### config.mk
export PLATFORM = asap7
export DESIGN_NAME = snn_output_store
export DESIGN_NICKNAME = d
export VERILOG_FILES = /design/src/rtl/snn_pkg.sv /design/src/rtl/snn_spike_counter.sv /design/src/rtl/snn_output_store.sv
export SDC_FILE = /design/constraint.sdc
export NUM_CORES = 1
export LEC_CHECK = 0
export BUFFER_PORTS_ARGS = -buffer_cell BUFx2_ASAP7_75t_R
export CORE_MARGIN = 0.5
export CORE_UTILIZATION = 40
export CORNER = BC
export DETAILED_ROUTE_END_ITERATION = 8
export PLACE_DENSITY = 0.69
export SYNTH_ARGS = -nofsm -noshare
export SYNTH_HDL_FRONTEND = slang
export SYNTH_SLANG_ARGS = --single-unit
### constraint.sdc
# times in ps, capacitances in fF
create_clock -name clk -period 370 [get_ports clk]
set_input_delay 74 -clock clk [delete_from_list [all_inputs] [get_ports clk]]
set_output_delay 74 -clock clk [all_outputs]
set_load 1 [all_outputs]
### src/rtl/snn_pkg.sv
// Shared SNN constants and store FSM state encoding.
// Used by the core controller and the output store.
package snn_pkg;

  localparam int NUM_OUTPUTS_DEF = 10;
  localparam int CNT_WIDTH_DEF   = 16;

  typedef enum logic [1:0] {
    ST_IDLE,
    ST_STORE,
    ST_DONE
  } store_state_t;

endpackage

### src/rtl/snn_spike_counter.sv
// Saturating spike counter with synchronous clear.
// Clear has priority over a same-cycle increment.
module snn_spike_counter #(
  parameter int W = 16
) (
  input  logic         clk,
  input  logic         rst_n,
  input  logic         clr,
  input  logic         en,
  output logic [W-1:0] cnt
);

  // count up to all-ones and stick there
  always_ff @(posedge clk or negedge rst_n) begin
    if (!rst_n) begin
      cnt <= '0;
    end else if (clr) begin
      cnt <= '0;
    end else if (en && (cnt != '1)) begin
      cnt <= cnt + 1'b1;
    end
  end

endmodule

### src/rtl/snn_output_store.sv
// Output spike counting, serial result store and winner tracking.
// Result bank is a resettable register array with a registered read port.
module snn_output_store
  import snn_pkg::*;
#(
  parameter int NUM_OUTPUTS = NUM_OUTPUTS_DEF,
  parameter int CNT_WIDTH   = CNT_WIDTH_DEF,
  parameter int ADDR_WIDTH  = $clog2(NUM_OUTPUTS)
) (
  input  logic                   clk,
  input  logic                   rst_n,
  input  logic                   count_clr,
  input  logic                   network_en,
  input  logic [NUM_OUTPUTS-1:0] spike_in,
  input  logic                   output_cntr_rst,
  input  logic                   output_cntr_en,
  output logic                   outputs_done,
  input  logic [ADDR_WIDTH-1:0]  rd_addr,
  output logic [CNT_WIDTH-1:0]   rd_data,
  output logic [ADDR_WIDTH-1:0]  winner_idx,
  output logic                   winner_valid
);

  localparam logic [ADDR_WIDTH-1:0] LAST_IDX =
    ADDR_WIDTH'(NUM_OUTPUTS - 1);
  localparam logic [ADDR_WIDTH:0] N_L =
    (ADDR_WIDTH + 1)'(NUM_OUTPUTS);

  logic [CNT_WIDTH-1:0]  cnt [NUM_OUTPUTS];
  logic [CNT_WIDTH-1:0]  mem [NUM_OUTPUTS];
  logic [CNT_WIDTH-1:0]  best_cnt;
  logic [CNT_WIDTH-1:0]  cur_cnt;
  logic [ADDR_WIDTH-1:0] idx;
  store_state_t          state;
  logic                  we;
  logic                  rd_ok;

  for (genvar g = 0; g < NUM_OUTPUTS; g++) begin : g_cnt
    snn_spike_counter #(
      .W (CNT_WIDTH)
    ) u_cnt (
      .clk   (clk),
      .rst_n (rst_n),
      .clr   (count_clr),
      .en    (network_en & spike_in[g]),
      .cnt   (cnt[g])
    );
  end

  assign cur_cnt = cnt[idx];
  assign rd_ok   = {1'b0, rd_addr} < N_L;
  assign we      = (state == ST_STORE) && output_cntr_en &&
                   !output_cntr_rst;

  // store sequencer and winner tracking
  always_ff @(posedge clk or negedge rst_n) begin
    if (!rst_n) begin
      state        <= ST_IDLE;
      idx          <= '0;
      best_cnt     <= '0;
      outputs_done <= 1'b0;
      winner_idx   <= '0;
      winner_valid <= 1'b0;
    end else if (output_cntr_rst) begin
      state        <= ST_STORE;
      idx          <= '0;
      best_cnt     <= '0;
      outputs_done <= 1'b0;
      winner_valid <= 1'b0;
    end else begin
      case (state)
        ST_STORE: begin
          if (output_cntr_en) begin
            if ((idx == '0) || (cur_cnt > best_cnt)) begin
              best_cnt   <= cur_cnt;
              winner_idx <= idx;
            end
            if (idx == LAST_IDX) begin
              state        <= ST_DONE;
              outputs_done <= 1'b1;
              winner_valid <= 1'b1;
            end else begin
              idx <= idx + 1'b1;
            end
          end
        end
        default: ;
      endcase
    end
  end

  // result bank writes
  always_ff @(posedge clk or negedge rst_n) begin
    if (!rst_n) begin
      for (int i = 0; i < NUM_OUTPUTS; i++) mem[i] <= '0;
    end else if (we) begin
      mem[idx] <= cur_cnt;
    end
  end

  // registered read, old data on same-cycle write
  always_ff @(posedge clk or negedge rst_n) begin
    if (!rst_n) begin
      rd_data <= '0;
    end else begin
      rd_data <= rd_ok ? mem[rd_addr] : '0;
    end
  end

endmodule

After elaboration in Yosys (flattened, before gate mapping)
Index checks and enable logic that the tools add are counted.
Widths: inputs -> output; s select.
{"block": "totals", "regBits": 363, "out_inout_bits": 22, "elab_cells": 148, "in_bits": 20}
{"block": "classes", "bitwise": 13, "mux": 46, "eq_ne": 13, "n_lt_le_gt_ge": 5, "n_reduce_logical": 34, "add_sub_neg": 11}
{"cell": "$mux 16", "count": 30}
{"cell": "$add 16x1->16 const B", "count": 10}
{"cell": "$bwmux 160", "count": 1}
{"cell": "$ne 16x16->1 const B", "count": 10}
{"cell": "$bmux 16 s4", "count": 2}
{"cell": "$demux 16 s4", "count": 1}
{"cell": "$reduce_bool 2->1", "count": 14}
{"cell": "$gt 16x16->1", "count": 1}
{"cell": "$mux 4", "count": 4}
{"cell": "$logic_and 1x1->1", "count": 13}
{"cell": "$and 1x1->1", "count": 10}
{"cell": "$ge 5x5->1 const B", "count": 2}
{"cell": "$not 4->5", "count": 2}
{"cell": "$reduce_and 3->1", "count": 3}
{"cell": "$mux 2", "count": 4}
{"cell": "$lt 5x1->1 const B", "count": 1}
{"cell": "$add 4x1->4 const B", "count": 1}
{"cell": "$eq 4x4->1 const B", "count": 1}
{"cell": "$logic_not 4->1", "count": 1}
{"cell": "$lt 4x4->1 const B", "count": 1}
{"cell": "$mux 1", "count": 4}
{"cell": "$reduce_and 4->1", "count": 1}
{"cell": "$eq 2x1->1 const B", "count": 1}
{"cell": "$ne 2x2->1 const B", "count": 1}
{"cell": "3 further kinds", "count": 3}

Logic depth before layout (Yosys ltp)
Gate-level depths: netlist of run 1.
{"block": "logic_depth", "word_depth": 10, "mapped_depth": 15, "depth_no_buf": 10}

Modules after synthesis
Synthesis of run 1 repeated with hierarchy kept, for this count alone.
{"block": "hier_totals", "hier_cells": 2304, "hier_area_um2": 309.708}
{"mod": "snn_output_store", "seq_area_each_um2": 76.574, "instances": 1, "cells_each": 1374, "area_each_um2": 181.113}
{"mod": "snn_spike_counter", "seq_area_each_um2": 6.065, "instances": 10, "cells_each": 93, "area_each_um2": 12.860}

Worst setup path before layout of run 1
OpenSTA, ideal clock, no wires.
{"block": "synth_path", "path_kind": "flip-flop to flip-flop", "from": "register idx[0]", "to": "register best_cnt[9]", "required_time_ps": 355.1, "stages_incl_launch_ff": 15, "n_path_buf": 4, "arrival_ps": 322.8, "period_less_slack_ps": 337.7, "setup_ps": 14.9, "path_slack_ps": 32.3, "cell_sequence": "DFFASRHQNx1 -> BUFx6f -> BUFx6f -> AND3x1 -> OA211x2 -> AOI221x1 -> AND3x1 -> BUFx3 -> XNOR2x2 -> OR4x1 -> OR5x1 -> NAND2x1 -> AO21x2 -> BUFx2 -> AO32x1"}
{"block": "synth_via", "elab_chain_len": 8, "word_cells_on_any_way": 13, "cone_classes": "1 x order compare; 7 x mux; 1 x bitwise; 4 x reduce/logical"}
{"item": "start, declared", "line_no": "snn_output_store.sv:33", "rtl": "logic [ADDR_WIDTH-1:0] idx;"}
{"item": "start signal, assigned", "line_no": "snn_output_store.sv:83", "rtl": "idx <= idx + 1'b1;"}
{"item": "$not 4->5 (implied by the code)", "line_no": "snn_output_store.sv:50", "rtl": "assign cur_cnt = cnt[idx];"}
{"item": "$bmux 16 s4", "line_no": "snn_output_store.sv:50"}
{"item": "$mux 16 (implied by the code) (2 in a row)", "line_no": "snn_output_store.sv:50"}
{"item": "$gt 16x16->1 / $mux 16 (equally long branches)", "line_no": "snn_output_store.sv:74", "rtl": "if ((idx == '0) || (cur_cnt > best_cnt)) begin"}
{"item": "$logic_or 1x1->1 / $mux 16 (equally long branches)", "line_no": "snn_output_store.sv:74, snn_output_store.sv:73"}
{"item": "$reduce_bool 2->1 (no source line) / $mux 16 (equally long branches)"}
{"item": "$reduce_and 3->1 (no source line) / $mux 16 (equally long branches)"}
{"item": "end signal, assigned", "line_no": "snn_output_store.sv:75", "rtl": "best_cnt <= cur_cnt;"}
{"item": "end, declared", "line_no": "snn_output_store.sv:31", "rtl": "logic [CNT_WIDTH-1:0] best_cnt;"}
Parallel ways exist; a longest one is shown, timed or not. The select of a mux whose other input is x is not followed.
A chain may end at the register's enable or synchronous reset.

Worst setup path in the final report of run 1
{"block": "layout_path", "from": "register idx[1]", "to": "register best_cnt[4]"}
Same word-level chain as after synthesis.

==> results.md, run 1 <==
- Status: complete, no violations
- Overflow after GRT: 0
- Die Y: 28.1 um
- Pin count of the biggest net entering global routing: 87
- # IOs: 42
- Routed len/inst: 2.45 um
- Initial Utilization: 40.2%
- CTS root buf: BUFx8
- RD Place Congestion: 0.583
- Rows: 100
- CTS tree: built
- Compound-Gate Fraction of Synth Area: 18.5%
- Worst VDD drop: 6.60 mV
- Top_reg_cell synth: DFFASRHQNx1
- Yosys reg bits: 362
- Area delta synth->final: 10.7%
- Largest cells by area after synthesis: DFFASRHQNx1, NAND2x1, AO21x1
- FFs w/ async S/R, synth: 100%
- Layout Nets: 2,416
- Leak pwr: 166 nW
- Main combinational cell family by area after synthesis: simple AND/OR/NAND/NOR gates
- Port bufs: 41
- Fmax achieved: 2780 MHz
- Yosys top cell by area: DFFASRHQNx1
- Post-synthesis simple-gate area fraction: 25.6%
- Final setup fails: 0
- DR vias: 20,600
- Yosys cell types: 41
- First-pass GRT wire length: 9990 um
- Die area: 788 sq um
- H-tree depth: 1
- Post-Syn Instances: 2,046
- M2 WL: 2410 um
- Routed Antenna Nets: 0
- Drt initial violations: 568
- All-Layer GR Usage: 9.67%
- CP Launch Type: flip-flop
- Core Area: 729 sq um
- RSZ-0062 raised after global routing: false
- Synth warnings: 1
- CTS Buf Count: 20
- Worst Path Arrival: 414 ps
- Cell area power density: 9070 mW/mm^2
- Crit-path max FO: 26
- Worst-Skew Late Latency: 74 ps
- Via density: 7.76
- Clk sinks: 362
- Period Utilization, post-route: 97.4%
- Worst-Margin Slew: 201 ps
- Total power: 2.94 mW
- Clock-pin slew on the worst setup and hold paths: 17 ps
- Max Cap Viol: 0
- WL M3: 3350 um
- Syn avg cell area: 0.143 sq um
- Slew Limit Headroom: 37.1%
- TNS Setup: 0 ps
- CP Class: reg -> reg
- DRC: 0
- M4 WL: 666 um
- Adder-cell share of the synthesized area: 0.179%
- Area share of the largest cell type after synthesis: 46.8%
- Clock Tree Buf Depth: 3
- Die Span X: 28.1 um
- Ant diodes: 0
- Worst EP required: 423 ps
- First drt pass iteration count: 4
- Worst Setup End Kind: flip-flop
- Worst R2R Path Depth: 11
- Number of global-route vias before repair: 18,100
- Skew final: 9.41 ps
- Routed WL: 6510 um
- Final Hold Fails: 0
- Post-Syn Area: 293 sq um
- Hold Path Class: in -> async
- Xor/xnor share of the synthesized area: 2.90%
- Sequential element share of the synthesized area: 46.8%
- Minimum clock period: 360 ps
- Share of post-route cells with drive strength above 1: 24.1%
- DP Wirelength: 4610 um
- Final Max Slew Viols: 0
==> metal layers <==
| metal | vias to the layer above | share of wire (%) | GRT usage [%] |
|---|---|---|---|
| M1 | 7328 | - | - |
| M2 | 11800 | 37 | 24.7 |
| M3 | 1431 | 51 | 20.3 |
| M4 | 66 | 10 | 1.23 |
| M5 | 0 | 1.2 | 0.933 |
| M6 | 0 | 0 | 0 |
| M7 | - | 0 | 0 |
==> cells in the mapped netlist (2+ instances only) <==
cell	instances
DFFASRHQNx1	362
NAND2x1	228
AO21x1	167
INVx1	166
AND3x1	140
OA211x2	114
AND2x2	113
BUFx2	109
OR3x1	104
NOR2x1	100
OA21x2	74
OAI21x1	70
OR2x2	68
OR4x1	35
XNOR2x2	35
AO32x1	25
OR5x1	25
XOR2x2	18
AOI21x1	12
BUFx3	10
AO211x2	7
AOI221x1	7
NAND3x1	7
BUFx6f	6
NOR3x1	6
AO221x1	5
AO33x2	5
AND4x1	4
MAJx2	4
AOI22x1	3
BUFx4f	3
INVx2	3
AO31x2	2
OA33x2	2
==> cells in the final DEF (no fill, tap or decap), types with 3 or more instances in the layout <==
master	synthesis	layout
OA21x2	74	75
AND3x1	140	140
BUFx6f	6	17
OR2x2	68	68
TIEHIx1	1	362
OR4x1	35	35
AOI22x1	3	3
AOI221x1	7	7
AO32x1	25	25
NOR3x1	6	6
OA211x2	114	114
BUFx16f	0	17
BUFx2	109	41
AOI21x1	12	12
AO21x1	167	167
DFFASRHQNx1	362	362
INVx1	166	165
NOR2x1	100	100
AND2x2	113	113
OR3x1	104	104
MAJx2	4	4
AO211x2	7	7
BUFx8	0	6
NAND2x1	228	228
AO221x1	5	5
BUFx3	10	35
AO33x2	5	5
XNOR2x2	35	35
OAI21x1	70	70
NAND3x1	7	7
AND4x1	4	4
XOR2x2	18	18
OR5x1	25	25
BUFx12	0	6
INVx2	3	3
==> state kept, by name, summed over array words and instances, names as in the netlist <==
register and cells:
winner_idx 4, mem 160, best_cnt 16, rd_data 16
state 1, idx 4, g_cnt.u_cnt.cnt 160, winner_valid 1
==> stage by stage <==
stage / worst slack (ps) / hold WS (ps) / area, sq um / cells / util (%)
finish: 9.77 / 1.80 / 324 / 2660 / 44.5
global route: 0.688 / 1.07 / 324 / 2660 / 44.5
CTS: 9.64 / 2.60 / 324 / 2658 / 44.5
detailed placement: 17.0 / 42.4 / 315 / 2623 / 43.2
global placement: 20.1 / 42.0 / 315 / 2623 / 43.2
floorplan: 32.3 / 38.0 / 309 / 2407 / -
==> path summary, 6_finish.rpt <==
path / start / endpoint / slack, ps
worst min register to register: g_cnt[5].u_cnt.cnt[15] / g_cnt[5].u_cnt.cnt[15] / 43
min in group clk: output_cntr_rst / state[0] / 18
max in group asynchronous: rst_n / g_cnt[3].u_cnt.cnt[9] / 258
worst min-delay path: rst_n / mem[0] / 2
worst max-delay path: idx[1] / best_cnt[4] / 10
worst max register to register: idx[1] / best_cnt[4] / 10
==> timing repair <==
action / in CTS / in global routing
setup buffers: 0 / 1
gates resized for setup: 0 / 2
endpoints found under the setup margin: 0 / 14
hold buffers: 0 / 0
==> power breakdown <==
| group | switching [mW] | internal (mW) |
|---|---|---|
| registers | 0.0716 | 1.12 |
| logic | 0.330 | 0.264 |
| clock network | 0.545 | 0.613 |
==> worst max-delay path: stages (launching register included) <==
cell	delay, ps
DFFASRHQNx1	53
BUFx3	20
BUFx6f	17
OA211x2	35
OR3x1	29
AND3x1	20
OR4x1	28
OR5x1	33
OR5x1	39
NAND2x1	11
AO21x2	28
AO32x1	21
==> area by class of cell <==
| type | count | area [sq um] |
|---|---|---|
| multi-input combinational | 1387 | 139 |
| tie | 362 | 15.8 |
| sequential | 362 | 137 |
| timing repair buffer | 94 | 8.75 |
| inverter | 169 | 7.46 |
| fill | 3467 | 405 |
| tap | 251 | 7.32 |
| clock buffer | 29 | 7.80 |
| clock inverter | 6 | 1.57 |
==> cell families after synthesis <==
logic type                 count (synthesis)
AOI/OAI and AO/OA                        497
xor gates and xnor gates                  53
adders and majority gates                  4
buffers and inverters                    297
DFF                                      362
other                                      1
and+or+nand+nor                          832
Note: power is estimated with default switching activity, not from simulation.
==> run 2: changes to the inputs <==
==> constraint.sdc (replaced) <==
# times in ps, capacitances in fF
create_clock -name clk -period 370 [get_ports clk]
set_input_delay 0 -clock clk [delete_from_list [all_inputs] [get_ports clk]]
set_output_delay 0 -clock clk [all_outputs]
set_load 1 [all_outputs]
==> run 2 against run 1 <==
Die area stayed put. Sequential share of layout area is 0.55 points lower. Wire length is 2.1% higher. Register-to-register slack worse by 5 ps. Setup slack worse by 5.2 ps. Critical path depth is 1 higher. Global-route usage is 0.16 points higher. Critical path type unchanged. Critical endpoint is now best_cnt[14]. Via count is 1.1% higher. Combinational power is 3.5% higher.
==> results.md, run 2 (same netlist as run 1, synthesis figures left out) <==
- Status: complete, no violations (unchanged)
- Sw power: 0.946 mW (about the same)
- Skew final: 8.80 ps (was 9.41 ps)
- Overflow after GRT: 0 (unchanged)
- Final std cells w/o fill: 2,732 (was 2,660)
- CTS root buf: BUFx8 (unchanged)
- Minimum clock period: 365 ps (was 360 ps)
- Sw frac: 32.4% (was 32.2%)
- Worst VDD drop: 6.36 mV (was 6.60 mV)
- Hold Path Class: in -> async (unchanged)
- All-Layer GR Usage: 9.83% (was 9.67%)
- First drt pass iteration count: 4 (unchanged)
- Routed Antenna Nets: 0 (unchanged)
- R2R Setup Slk: 5 ps (was 10 ps)
- TNS Setup: 0 ps (unchanged)
- Most frequent cells in the layout: DFFASRHQNx1, TIEHIx1, NAND2x1 (unchanged)
- Die Y: 28.1 um (unchanged)
- Worst R2R Path Depth: 12 (was 11)
- Total power: 2.92 mW (was 2.94 mW)
- Placed Area: 314 sq um (was 315 sq um)
- First-pass GRT wire length: 10,100 um (was 9990 um)
- RSZ-0062 raised after global routing: false (unchanged)
- Final Max Slew Viols: 0 (unchanged)
- Post-route worst setup slack: 4.54 ps (was 9.77 ps)
- CTS tree: built (unchanged)
- Period Utilization, post-route: 98.8% (was 97.4%)
- Drt initial violations: 635 (was 568)
- Logic pwr share: 21.0% (was 20.2%)
- Layout Nets: 2,488 (was 2,416)
- Seq pwr share: 40.7% (was 40.4%)
- Routed WL: 6650 um (was 6510 um)
- Share of post-route cells with drive strength above 1: 26.3% (was 24.1%)
- CTS Buf Count: 20 (unchanged)
- Worst Path Arrival: 429 ps (was 414 ps)
- Crit. Startpoint: idx[0] (was idx[1])
- Fin area: 329 sq um (was 324 sq um)
- Final setup fails: 0 (unchanged)
- Max Cap Viol: 0 (unchanged)
- Final core utilization: 45.1% (was 44.5%)
- Via density: 7.64 (was 7.76)
- Worst-Skew Late Latency: 74 ps (about the same)
- Worst-Margin Slew: 232 ps (was 201 ps)
- Clk sinks: 362 (unchanged)
- Slowest CP cell: DFFASRHQNx1 (unchanged)
- Port bufs: 41 (unchanged)
- Core Area: 729 sq um (unchanged)
- H-tree depth: 1 (unchanged)
- Area delta synth->final: 12.1% (was 10.7%)
- # IOs: 42 (unchanged)
- CP Launch Type: flip-flop (unchanged)
- Fmax achieved: 2740 MHz (was 2780 MHz)
- Worst reg2reg startpoint: idx[0] (was idx[1])
- Postcts setup bufs: 0 (unchanged)
- Worst Setup End Kind: flip-flop (unchanged)
- Number of global-route vias before repair: 18,400 (was 18,100)
- Multi-input gate area: 139 sq um (about the same)
- Clk pwr share: 38.2% (was 39.4%)
- Ant diodes: 0 (unchanged)
- Initial Utilization: 40.2% (unchanged)
- Clock-pin slew on the worst setup and hold paths: 17 ps (about the same)
- DR vias: 20,900 (was 20,600)
- Reg area: 137 sq um (unchanged)
- R2R Path End: best_cnt[14] (was best_cnt[4])
- Hold Worst Slack: 0.483 ps (was 1.80 ps)
- CP Class: reg -> reg (unchanged)
- Cell area power density: 8890 mW/mm^2 (was 9070 mW/mm^2)
- Placed cells: 2,619 (was 2,623)
- Die Span X: 28.1 um (unchanged)
- Die area: 788 sq um (unchanged)
- Clock Tree Buf Depth: 3 (unchanged)
- RD Place Congestion: 0.603 (was 0.583)
- Crit-path max cell delay: 47 ps (was 53 ps)
- Leak pwr: 168 nW (was 166 nW)
- Regs by FF count: g_cnt.u_cnt.cnt (160), mem (160) (unchanged)
- Crit-path cells: BUFx6f > BUFx6f > NAND2x1 > OA211x2 > OR3x1 > AND3x1 > OR4x1 > OR5x1 > OR5x1 > AND2x4 > OA21x2 > AO32x1 (was BUFx3 > BUFx6f > OA211x2 > OR3x1 > AND3x1 > OR4x1 > OR5x1 > OR5x1 > NAND2x1 > AO21x2 > AO32x1)
- Worst EP required: 433 ps (was 423 ps)
- Routed len/inst: 2.43 um (was 2.45 um)
- Final Hold Fails: 0 (unchanged)
- Slew Limit Headroom: 27.4% (was 37.1%)
- Pin count of the biggest net entering global routing: 80 (was 87)
- # fillers: 3,456 (was 3,467)
- Rows: 100 (unchanged)
- Int Pwr: 1.97 mW (was 2.00 mW)
- Crit-path max FO: 29 (was 26)
- DP Wirelength: 4630 um (was 4610 um)
- DRC: 0 (unchanged)
- Worst slack, placed: 12.6 ps (was 17.0 ps)
## run 2: worst max path at each step
stage / to / slack [ps] / cells after the start
3_5_place_dp: best_cnt[13] / 13 / 12
3_3_place_gp: best_cnt[6] / 20 / 12
2_1_floorplan: best_cnt[9] / 32 / 14
6_report: best_cnt[14] / 5 / 12
5_1_grt: best_cnt[7] / 2 / 12
4_1_cts: best_cnt[3] / 4 / 12
## run 2: critical path, delay by kind of cell, from the launching register on
kind | cells | cell delay (ps)
AO/OA/AOI/OAI | 3 | 72
flip-flops | 1 | 47
AND/OR/NAND/NOR | 7 | 179
buffers and inverters | 2 | 44
## run 2: timing repair
item,in CTS,in global routing
hold buffers,76,0
setup endpoints to repair,0,16
endpoints found under the hold margin,441,0
resized for setup,0,2
## run 2: layer usage
layer  track usage, %  share of wire (%)  routed length (um)
M7                  0                  0                   0
M6                  0                  0                   0
M5               1.22                1.6                 108
M4               1.53                9.8                 651
M3               20.6                 51                3390
M2               24.7                 38                2490
## run 2: final cells by class
type / count / area share (%)
tie: 362 / 4.82
tap: 251 / 2.23
timing repair buffer: 165 / 4.11
clock buffer: 28 / 2.25
multi-input combinational: 1388 / 42.2
clock inverter: 7 / 0.417
inverter: 169 / 2.27
sequential: 362 / 41.7
## run 2: power groups by stage
stage	combinational [mW]	sequential (mW)	clock [mW]
after floorplan	0.490	1.20	0
after global placement	0.579	1.21	0
after detailed placement	0.585	1.21	0
after CTS	0.606	1.19	1.13
after global routing	0.643	1.19	1.17
final	0.615	1.19	1.12
